**config.mk**
```make
export PLATFORM = ihp-sg13g2
export DESIGN_NAME = mmio_ctrl_flat
export DESIGN_NICKNAME = d
export VERILOG_FILES = /design/src/rtl/mmio_ctrl_if.sv /design/src/rtl/mmio_ctrl.sv /design/src/flat_wrapper.sv
export SDC_FILE = /design/constraint.sdc
export NUM_CORES = 1
export LEC_CHECK = 0
export BUFFER_PORTS_ARGS = -buffer_cell sg13g2_buf_4
export CAP_MARGIN = 20
export CORE_MARGIN = 35
export CORE_UTILIZATION = 45
export CTS_CLUSTER_DIAMETER = 80
export CTS_CLUSTER_SIZE = 5
export DETAILED_ROUTE_END_ITERATION = 8
export PLACE_DENSITY = 0.68
export SYNTH_ARGS = -nofsm -noshare
export SYNTH_HDL_FRONTEND = slang
export SYNTH_SLANG_ARGS = --single-unit
```
**constraint.sdc**
```tcl
create_clock -name clk -period 1.2 [get_ports clk]
set_clock_uncertainty 0.05 [all_clocks]
set_input_delay 0.18 -clock clk [delete_from_list [all_inputs] [get_ports clk]]
set_output_delay 0.18 -clock clk [all_outputs]
set_load 0.03 [all_outputs]
```
**src/rtl/mmio_ctrl_if.sv**
```systemverilog
// CPU data-memory port as seen by the MMIO slave: address, write strobe/data, RAM read data and muxed read-back.
interface mmio_ctrl_if #(
  parameter int ADDR_W = 12
) ();
  logic [ADDR_W-1:0] addr;
  logic              mwe;
  logic [31:0]       data;
  logic [31:0]       mem_rdata;
  logic [31:0]       data_out;

  modport master (output addr, output mwe, output data, output mem_rdata, input data_out);
  modport slave  (input addr, input mwe, input data, input mem_rdata, output data_out);
endinterface

```
**src/rtl/mmio_ctrl.sv**
```systemverilog
// MMIO slave: debounced buttons with W1C rise events and a masked irq, plus RW control registers.
// Reads are combinational with no stall; writes land on the strobe edge; irq is one edge behind state.
module mmio_ctrl #(
  parameter int ADDR_W          = 12,
  parameter int BASE_ADDR       = 1000,
  parameter int NUM_BTNS        = 5,
  parameter int DEBOUNCE_CYCLES = 500000,
  parameter int NUM_CTRL        = 4,
  parameter int CTRL_W          = 4
) (
  input  logic                         clk,
  input  logic                         rst_n,
  mmio_ctrl_if.slave                   bus,
  input  logic [NUM_BTNS-1:0]          btn,
  output logic [NUM_CTRL*CTRL_W-1:0]   ctrl_out,
  output logic                         irq
);

  localparam int CNT_W = (DEBOUNCE_CYCLES > 1) ? $clog2(DEBOUNCE_CYCLES) : 1;
  localparam logic [CNT_W-1:0]  CNT_LAST = CNT_W'(DEBOUNCE_CYCLES - 1);
  localparam logic [ADDR_W-1:0] A_LEVEL  = ADDR_W'(BASE_ADDR);
  localparam logic [ADDR_W-1:0] A_EVENT  = ADDR_W'(BASE_ADDR + 1);
  localparam logic [ADDR_W-1:0] A_MASK   = ADDR_W'(BASE_ADDR + 2);

  logic [ADDR_W-1:0]                    addr;
  logic [NUM_BTNS-1:0]                  sync1, sync2, level, level_nxt;
  logic [NUM_BTNS-1:0]                  event_q, event_nxt, mask, armed, rise, clr;
  logic [NUM_BTNS-1:0][CNT_W-1:0]       cnt, cnt_nxt;
  logic [NUM_CTRL-1:0][CTRL_W-1:0]      ctrl_q;
  logic [NUM_CTRL-1:0]                  ctrl_sel;
  logic [1:0]                           sync_vld;
  logic [31:0]                          rdata;
  logic                                 unused_data;

  assign addr        = bus.addr;
  assign unused_data = ^bus.data;

  always_comb begin
    cnt_nxt   = '0;
    level_nxt = level;
    rise      = '0;
    for (int i = 0; i < NUM_BTNS; i++) begin
      if (sync2[i] != level[i]) begin
        if (cnt[i] == CNT_LAST) begin
          level_nxt[i] = sync2[i];
          rise[i]      = sync2[i];
        end else begin
          cnt_nxt[i] = cnt[i] + 1'b1;
        end
      end
    end
  end

  always_comb begin
    ctrl_sel = '0;
    for (int i = 0; i < NUM_CTRL; i++) begin
      ctrl_sel[i] = (addr == ADDR_W'(BASE_ADDR + 3 + i));
    end
  end

  // A button only becomes event-capable once it has been seen released after reset,
  // so a button held through reset settles to level 1 silently.
  assign clr       = (bus.mwe && addr == A_EVENT) ? bus.data[NUM_BTNS-1:0] : '0;
  assign event_nxt = (event_q & ~clr) | (rise & armed);

  always_ff @(posedge clk or negedge rst_n) begin
    if (!rst_n) begin
      sync1    <= '0;
      sync2    <= '0;
      sync_vld <= '0;
      cnt      <= '0;
      level    <= '0;
      armed    <= '0;
      event_q  <= '0;
      mask     <= '0;
      ctrl_q   <= '0;
      irq      <= 1'b0;
    end else begin
      sync1    <= btn;
      sync2    <= sync1;
      sync_vld <= {sync_vld[0], 1'b1};
      cnt      <= cnt_nxt;
      level    <= level_nxt;
      armed    <= armed | ({NUM_BTNS{sync_vld[1]}} & ~sync2);
      event_q  <= event_nxt;
      if (bus.mwe && addr == A_MASK) begin
        mask <= bus.data[NUM_BTNS-1:0];
      end
      for (int i = 0; i < NUM_CTRL; i++) begin
        if (bus.mwe && ctrl_sel[i]) begin
          ctrl_q[i] <= bus.data[CTRL_W-1:0];
        end
      end
      irq <= |(event_q & mask);
    end
  end

  always_comb begin
    rdata = bus.mem_rdata;
    if (addr == A_LEVEL) begin
      rdata = 32'(level);
    end else if (addr == A_EVENT) begin
      rdata = 32'(event_q);
    end else if (addr == A_MASK) begin
      rdata = 32'(mask);
    end else begin
      for (int i = 0; i < NUM_CTRL; i++) begin
        if (ctrl_sel[i]) begin
          rdata = 32'(ctrl_q[i]);
        end
      end
    end
  end

  assign bus.data_out = rdata;
  assign ctrl_out     = ctrl_q;

endmodule

```
**src/flat_wrapper.sv**
```systemverilog
// flat-port wrapper written by rule: the top's interface ports become plain ports
module mmio_ctrl_flat 
#(
  parameter int ADDR_W          = 12,
  parameter int BASE_ADDR       = 1000,
  parameter int NUM_BTNS        = 5,
  parameter int DEBOUNCE_CYCLES = 500000,
  parameter int NUM_CTRL        = 4,
  parameter int CTRL_W          = 4
)
  (clk, rst_n, btn, ctrl_out, irq, bus_addr, bus_mwe, bus_data, bus_mem_rdata, bus_data_out);
  mmio_ctrl_if #(.ADDR_W(ADDR_W)) bus_i ();
  input  logic clk;
  input  logic rst_n;
  input  logic [NUM_BTNS-1:0] btn;
  output logic [NUM_CTRL*CTRL_W-1:0] ctrl_out;
  output logic irq;
  input wire logic [$bits(bus_i.addr)-1:0] bus_addr;
  input wire logic [$bits(bus_i.mwe)-1:0] bus_mwe;
  input wire logic [$bits(bus_i.data)-1:0] bus_data;
  input wire logic [$bits(bus_i.mem_rdata)-1:0] bus_mem_rdata;
  output wire logic [$bits(bus_i.data_out)-1:0] bus_data_out;
  assign bus_i.addr = bus_addr;
  assign bus_i.mwe = bus_mwe;
  assign bus_i.data = bus_data;
  assign bus_i.mem_rdata = bus_mem_rdata;
  assign bus_data_out = bus_i.data_out;
  mmio_ctrl #(.ADDR_W(ADDR_W), .BASE_ADDR(BASE_ADDR), .NUM_BTNS(NUM_BTNS), .DEBOUNCE_CYCLES(DEBOUNCE_CYCLES), .NUM_CTRL(NUM_CTRL), .CTRL_W(CTRL_W)) u_core (.clk(clk), .rst_n(rst_n), .bus(bus_i), .btn(btn), .ctrl_out(ctrl_out), .irq(irq));
endmodule
```
Word-level counts from Yosys, hierarchy flattened:

Cells that the tools add are included.

* bitwise logic cells: 8
* magnitude comparators: 0
* div/mod/pow operators: 0
* shift-type cells: 0
* muxes and demuxes: 28
* eq/ne operators: 17
* reductions and logical operators: 12
* multiply operators: 0
* add/sub/neg operators: 5

Operator list (count)
* 32-bit 2-to-1 mux: 7
* 19-bit 2-to-1 mux: 10
* 19-bit by 1-bit adder with 19-bit output, second input constant: 5
* 19-bit equality test, second input constant: 5
* 12-bit by 10-bit equality test with 1-bit output, second input constant: 7
* 5-bit AND: 4
* 1-bit 2-to-1 mux: 10
* 5-bit NOT: 2
* 5-bit OR: 2
* 2-bit AND reduction: 5
* 1-bit logical AND: 6
* 5-bit 2-to-1 mux: 1
* 1-bit != test: 5
* 5-bit OR reduction: 1

* ROM bits: 0
* word-level logic and storage cells: 91
* RAM bits: 0
* memories kept: 0
* latch bits: 0
* bits in registers: 144

Logic depth before layout (Yosys ltp):

Gate-level depths: netlist (run 1).

* depth in word-level cells: 8
* gate-level depth with buffers: 7
* mapped depth without buffers: 4

Worst setup path before layout (run 1):

OpenSTA, ideal clock, no wires.

* kind: in2out
* start: input bus_addr[2]
* end: output bus_data_out[1]
* setup slack: -0.136 ns
* data arrival time: 1.106 ns
* data required time: 0.970 ns
* stages: 5
* path through: buf_1 -> buf_1 -> mux2_1 -> o21ai_1 -> a221oi_1

* longest elaborated chain between the ends: 8
* elaborated cells on any way between the ends: 14
* classes of those cells: 7 x eq/ne; 7 x mux

RTL lines
* start, declared: RTL line flat_wrapper.sv:18 `input wire logic [$bits(bus_i.addr)-1:0] bus_addr;`
* 12-bit by 10-bit equality test with 1-bit output: RTL line mmio_ctrl.sv:57 `ctrl_sel[i] = (addr == ADDR_W'(BASE_ADDR + 3 + i));`
* 32-bit 2-to-1 mux (4 in a row): RTL line mmio_ctrl.sv:108 `if (ctrl_sel[i]) begin`
* 32-bit 2-to-1 mux: RTL line mmio_ctrl.sv:104 `end else if (addr == A_MASK) begin`
* 32-bit 2-to-1 mux: RTL line mmio_ctrl.sv:102 `end else if (addr == A_EVENT) begin`
* 32-bit 2-to-1 mux *: RTL line mmio_ctrl.sv:100 `if (addr == A_LEVEL) begin`
* end, declared: RTL line flat_wrapper.sv:22 `output wire logic [$bits(bus_i.data_out)-1:0] bus_data_out;`

Every way passes the cells marked *; elsewhere a longest branch is shown, timed or not.

Final worst setup path (run 1):

* start: register u_core.mask[1]
* end: output bus_data_out[1]

* longest elaborated chain between the ends: 3

RTL lines
* start, declared: RTL line mmio_ctrl.sv:27 `logic [NUM_BTNS-1:0] event_q, event_nxt, mask, armed, rise, clr;`
* start signal, assigned: RTL line mmio_ctrl.sv:87 `mask <= bus.data[NUM_BTNS-1:0];`
* 32-bit 2-to-1 mux: RTL line mmio_ctrl.sv:104
* 32-bit 2-to-1 mux: RTL line mmio_ctrl.sv:102
* 32-bit 2-to-1 mux: RTL line mmio_ctrl.sv:100

Every way passes these cells.

==> results of run 1 <==
## worst max-delay path, cell delays in order (launching register included)
cell      delay (ns)
dfrbpq_2        0.19
mux2_1          0.10
mux2_1          0.10
o21ai_1         0.06
a221oi_1        0.16
buf_4           0.16
## flip-flops by register name, indices dropped and copies added, names as in the netlist
signal	cells
u_core.armed	5
u_core.sync_vld	2
u_core.level	5
u_core.sync1	5
u_core.event_q	5
u_core.irq	1
u_core.mask	5
u_core.cnt	95
u_core.ctrl_out	16
u_core.sync2	5
## cells by family (layout without fill, tap and decap cells)
logic type | count (synthesis) | count (layout) | synth area share
AO/OA/AOI/OAI | 110 | 110 | 0.0817
multiplexers | 33 | 33 | 0.0479
other | 1 | 1 | 0.000528
AND/OR/NAND/NOR | 342 | 342 | 0.241
buffers and inverters | 90 | 385 | 0.0554
flip-flops | 144 | 144 | 0.513
XOR/XNOR | 57 | 57 | 0.0602
## area by class of cell
type | instances | area share
repair buffers | 294 | 0.199
tie cells | 1 | 0.000389
inverters | 26 | 0.00759
multi-input cells | 542 | 0.327
clock buffers | 49 | 0.0806
flip-flops and latches | 144 | 0.381
clock inverters | 16 | 0.00467
## power by group
group	total (mW)	internal [mW]	switching, mW
Clock	5.68	3.99	1.69
Sequential	6.54	6.52	0.0233
Combinational	0.682	0.359	0.322
## synthesized netlist by cell type (22+ instances only)
library cell	count
dfrbpq_1	144
nor2_1	59
o21ai_1	54
nand3_1	39
nand2_1	36
nor2b_1	36
nand4_1	35
buf_1	34
mux2_1	30
xor2_1	30
a21oi_1	28
or3_1	28
xnor2_1	27
inv_1	26
nor3_1	22
## what timing repair did
action,4_1_cts,5_1_grt
gates resized for setup,28,94
pin swaps,13,48
setup endpoints to repair,37,69
endpoints found under the hold margin,27,0
setup buffers,13,20
cloned,0,0
hold buffers,11,0
## stage by stage
stage	power (mW)	area [µm²]
after floorplan	6.82	13800
after detailed placement	7.15	15900
final	12.9	18700
after global placement	7.15	15800
after CTS	12.9	17800
after global routing	13.2	18700
## worst max-delay path by stage
stage	from	to	slack (ns)	cells past startpoint
6_report	u_core.mask[1]$_DFFE_PN0P_	bus_data_out[1]	-0.17	5
5_1_grt	u_core.mask[1]$_DFFE_PN0P_	bus_data_out[1]	-0.29	5
4_1_cts	u_core.mask[1]$_DFFE_PN0P_	bus_data_out[1]	-0.20	5
3_5_place_dp	bus_addr[8]	u_core.ctrl_out[5]$_DFFE_PN0P_	-0.11	8
3_3_place_gp	bus_addr[8]	u_core.ctrl_out[7]$_DFFE_PN0P_	-0.1	8
2_1_floorplan	bus_addr[0]	bus_data_out[1]	-0.03	6
## metal layers
layer | wire [µm] | vias up | global-route usage
Metal2 | 15400 | 3019 | 0.150
Metal5 | 0 | - | 0
Metal1 | - | 3440 | -
Metal4 | 687 | 0 | 0.000219
Metal3 | 13100 | 118 | 0.101
==> metrics.yaml, run 1 <==
outcome: "finished with violations"
violations: "fanout limit, setup timing"
fmax_mhz: 729
finalSetupViolCount: 10
synth_area_per_cell_um2: 17.7
whs_ns: 0.135
worst_pin_slew_ns: 0.344
num_tap_cells: 0
yosysTopAreaCell: "dfrbpq_1"
hpwl_um: 21600
io_buffers: 105
crit_path_end_kind: "primary output"
synth_top_area_frac: 0.513
synth_area_um2: 13700
crit_path_start_kind: "register"
drt_wl_total_um: 29200
worst_slack_ns: -0.171
worstPathArrival_ns: 1.14
path_class: "reg -> out"
multi_input_area_um2: 6100
final_common_cell: "buf_1"
track_usage: 0.0616
dr.pass1.iters: 4
hold_start: "u_core.sync1[1]$_DFF_PN0_"
antenna_found_initial: 0
initial_core_util: 0.463
regToRegEndpoint: "u_core.cnt[64]$_DFF_PN0_"
hp-class: "reg -> reg"
drc: 0
mostFrequentLayoutCells: "120 x buf_1, 119 x dfrbpq_1, 83 x buf_4, 71 x buf_8, 59 x nor2_1"
via_per_inst: 6.14
synth-seq-cells: 144
cts.clk_slew.worst_paths_ns: 0.03
cts_sinks: 144
setup_tns_ns: -0.758
area.growth.synth_to_final_pct: 35.7
core-area_um2: 29700
r2r_slack_ns: 0.04
drt_iter0_markers: 434
wire_per_inst_um: 27.2
layout.nets: 1142
ctsRootBufferMaster: "buf_8"
die_h_um: 245
syn-num-nets: 861
slew_headroom: 0.863
htreeDepth: 5
hold-path-cell-count: 0
clkLatencyLatePin_ns: 0.37
synth_area_leaders: "dfrbpq_1 51%, mux2_1 4.0%, o21ai_1 3.6%, xor2_1 3.2%, nor2_1 3.1%"
fp-row-count: 45
grt-ovfl-total: 0
finalMaxSlewViolations: 0
instances_no_fill: 1072
cts_buffers: 49
final_util: 0.628
finalWeightedCongestion: 0.618
grt_pass1_wl_um: 43000
yosysWarningCount: 1
die_area_um2: 59900
syn_inst: 777
grt_max_degree: 17
powerDensity_nw_per_um2: 692
placed_cells: 963
fin_crit_sh: 1.14
hold_viol: 0
cp.required_ns: 0.97
insertedDiodeCount: 0
rr_startpoint: "u_core.cnt[60]$_DFF_PN0_"
drive_gt1_frac: 0.262
n_fill_cell: 1437
dpl_worst_slack_ns: -0.112
ff2ff_path_depth: 6
period_needed_ns: 1.37
holdPathEnd: "u_core.sync2[1]$_DFF_PN0_"
fp.dieW_um: 245
synth_top_flop_cell: "dfrbpq_1"
cts_tree: "built"
rsz0062_at_grt: "true"
seq_area_frac_synth: 0.513
first_global_vias: 6658
seqCellArea_um2: 7100
drv_cap: 0
drv_fanout: 1
worstPathMaxFanout: 3
ir_worst_vdd_mv: 8.31
yosysUniqueCellTypes: 35
clk_path_buf_depth: 3
ant_nets: 0
pin_count: 133
leakage_nw: 850
vias: 6577
No activity file was read; power rests on OpenSTA's default activity.
==> run 2: changes to the inputs <==
PLACE_DENSITY = unset   (was 0.68)
PLACE_DENSITY_LB_ADDON = 0.12   (was unset)
SKIP_LAST_GASP = 1   (was unset)
==> run 2 against run 1 <==
The run still ends with fanout limit, setup timing unresolved. Count of clock-buffer cells in the layout unchanged. Highest routed layer is now Metal5. Maximum frequency up 2.2%. Clock power is essentially flat. Cell area decreased by 2.6%.
==> metrics.yaml, run 2 (synthesized netlist as in run 1, its figures left out) <==
crit_path_top_delay_cell: "dfrbpq_2"
ff2ff_path_depth: 7
initial_core_util: 0.463
critPathLaunch: "u_core.mask[1]$_DFFE_PN0P_"
finalMaxSlewViolations: 0
outcome: "finished with violations"
seqCellArea_um2: 7100
cp-endpoint: "bus_data_out[1]"
vias: 6576
via_per_inst: 6.09
n_fill_cell: 1469
drt_iter0_markers: 304
fp.dieW_um: 245
dpl_worst_slack_ns: -0.151
num_tap_cells: 0
crit_buf_inv: 1
slew_headroom: 0.877
setup_tns_ns: -2.02
crit_path_frequent_cell: "mux2_1"
fin_crit_sh: 1.12
rr_startpoint: "u_core.cnt[20]$_DFF_PN0_"
cp.required_ns: 0.97
hold_viol: 0
top_register: "u_core.cnt"
cp_num_cells: 5
antenna_found_initial: 0
htreeDepth: 5
pin_count: 133
drive_gt1_frac: 0.231
clkLatencyLatePin_ns: 0.37
track_usage: 0.0632
insertedDiodeCount: 0
crit_path_max_incr_delay_ns: 0.19
ant_nets: 0
rsz0062_at_grt: "true"
first_global_vias: 6693
largest_reg_flops: 95
die_h_um: 245
cts.clk_slew.worst_paths_ns: 0.03
violations: "fanout limit, setup timing"
wire_per_inst_um: 26.9
p_int_mw: 10.8
critical_path.top_delay_family: "compound AO/OA/AOI/OAI gates"
drv_cap: 0
area.growth.synth_to_final_pct: 32.2
crit_path_start_kind: "register"
mostFrequentLayoutCells: "138 x buf_1, 118 x dfrbpq_1, 111 x buf_4, 59 x nor2_1, 54 x o21ai_1"
grt_max_degree: 17
power_frac_seq: 0.510
layout.nets: 1150
finalWeightedCongestion: 0.624
worstPathArrival_ns: 1.11
finalSetupViolCount: 27
crit_chain: "mux2_1, mux2_1, o21ai_1, a221oi_1, buf_4"
multi_input_area_um2: 6010
drc: 0
worstPathMaxFanout: 3
grt_pass1_wl_um: 44300
io_buffers: 105
cts_buffers: 49
p_switching_mw: 2.03
clk_path_buf_depth: 3
switching_share: 0.158
hpwl_um: 22400
clock_power_share: 0.443
drt_wl_total_um: 29000
powerDensity_nw_per_um2: 706
final_common_cell: "buf_1"
die_area_um2: 59900
crit_path_end_kind: "primary output"
leakage_nw: 868
core-area_um2: 29700
cts_sinks: 144
dr.pass1.iters: 4
combPwrFrac: 0.047
regToRegEndpoint: "u_core.cnt[30]$_DFF_PN0_"
worst_slack_ns: -0.141
cts_tree: "built"
fmax_mhz: 746
r2r_slack_ns: 0.01
path_class: "reg -> out"
ir_worst_vdd_mv: 11.2
worst_pin_slew_ns: 0.309
hp-class: "in -> async"
period_needed_ns: 1.34
drv_fanout: 1
fp-row-count: 45
grt-ovfl-total: 0
ctsRootBufferMaster: "buf_8"
## run 2: what timing repair did
action / CTS / global route
endpoints found under the hold margin: 27 / 0
setup endpoints to repair: 40 / 82
setup buffers: 17 / 22
hold buffers: 10 / 0
pin swaps: 12 / 33
gates resized for setup: 22 / 34
## run 2: worst reg2reg max path: stages (launching register included)
cell and delay, ns:
dfrbpq_1 0.18, and4_2 0.21, buf_1 0.08, buf_1 0.10, nand3_1 0.11, buf_4 0.12, or3_1 0.13, a21oi_1 0.08
## run 2: area by class of cell
cell class              instances  share of cell area
multi-input cells             542               0.331
tie cells                       1            0.000399
inverters                      26             0.00779
clock inverters                16             0.00479
clock buffers                  49              0.0828
repair buffers                302               0.183
flip-flops and latches        144               0.391
## run 2: how the worst min path moves through the flow
stage,start,to,depth (start not counted)
after floorplan,u_core.sync1[0]$_DFF_PN0_,u_core.sync2[0]$_DFF_PN0_,0
after global routing,rst_n,u_core.cnt[64]$_DFF_PN0_,2
after CTS,rst_n,u_core.cnt[2]$_DFF_PN0_,2
after global placement,u_core.sync_vld[0]$_DFF_PN0_,u_core.sync_vld[1]$_DFF_PN0_,0
final,rst_n,u_core.cnt[34]$_DFF_PN0_,2
after detailed placement,u_core.sync_vld[0]$_DFF_PN0_,u_core.sync_vld[1]$_DFF_PN0_,0
## run 2: power by group through the flow
stage	registers, mW	clock network, mW	logic (mW)
6_report	6.54	5.69	0.608
2_1_floorplan	6.59	0	0.229
3_3_place_gp	6.58	0	0.568
5_1_grt	6.54	6.00	0.656
3_5_place_dp	6.59	0	0.578
4_1_cts	6.54	5.74	0.610
## run 2: per-stage QoR
step | hold WS, ns | cells | total power [mW] | cell area, µm² | utilization
final | 0.123 | 1080 | 12.8 | 18200 | 0.612
after global placement | 0.134 | 966 | 7.15 | 15900 | 0.536
after floorplan | 0.134 | 777 | 6.82 | 13800 | -
after detailed placement | 0.134 | 966 | 7.16 | 15900 | 0.536
after CTS | 0.118 | 1058 | 12.9 | 17900 | 0.602
after global routing | 0.118 | 1080 | 13.2 | 18200 | 0.612
## run 2: per-layer routing
metal,vias to the layer above,global-route usage,wire (µm)
Metal3,108,0.108,13900
Metal2,3010,0.149,14700
Metal1,3450,-,-
Metal4,8,0,405
Metal5,-,0,17
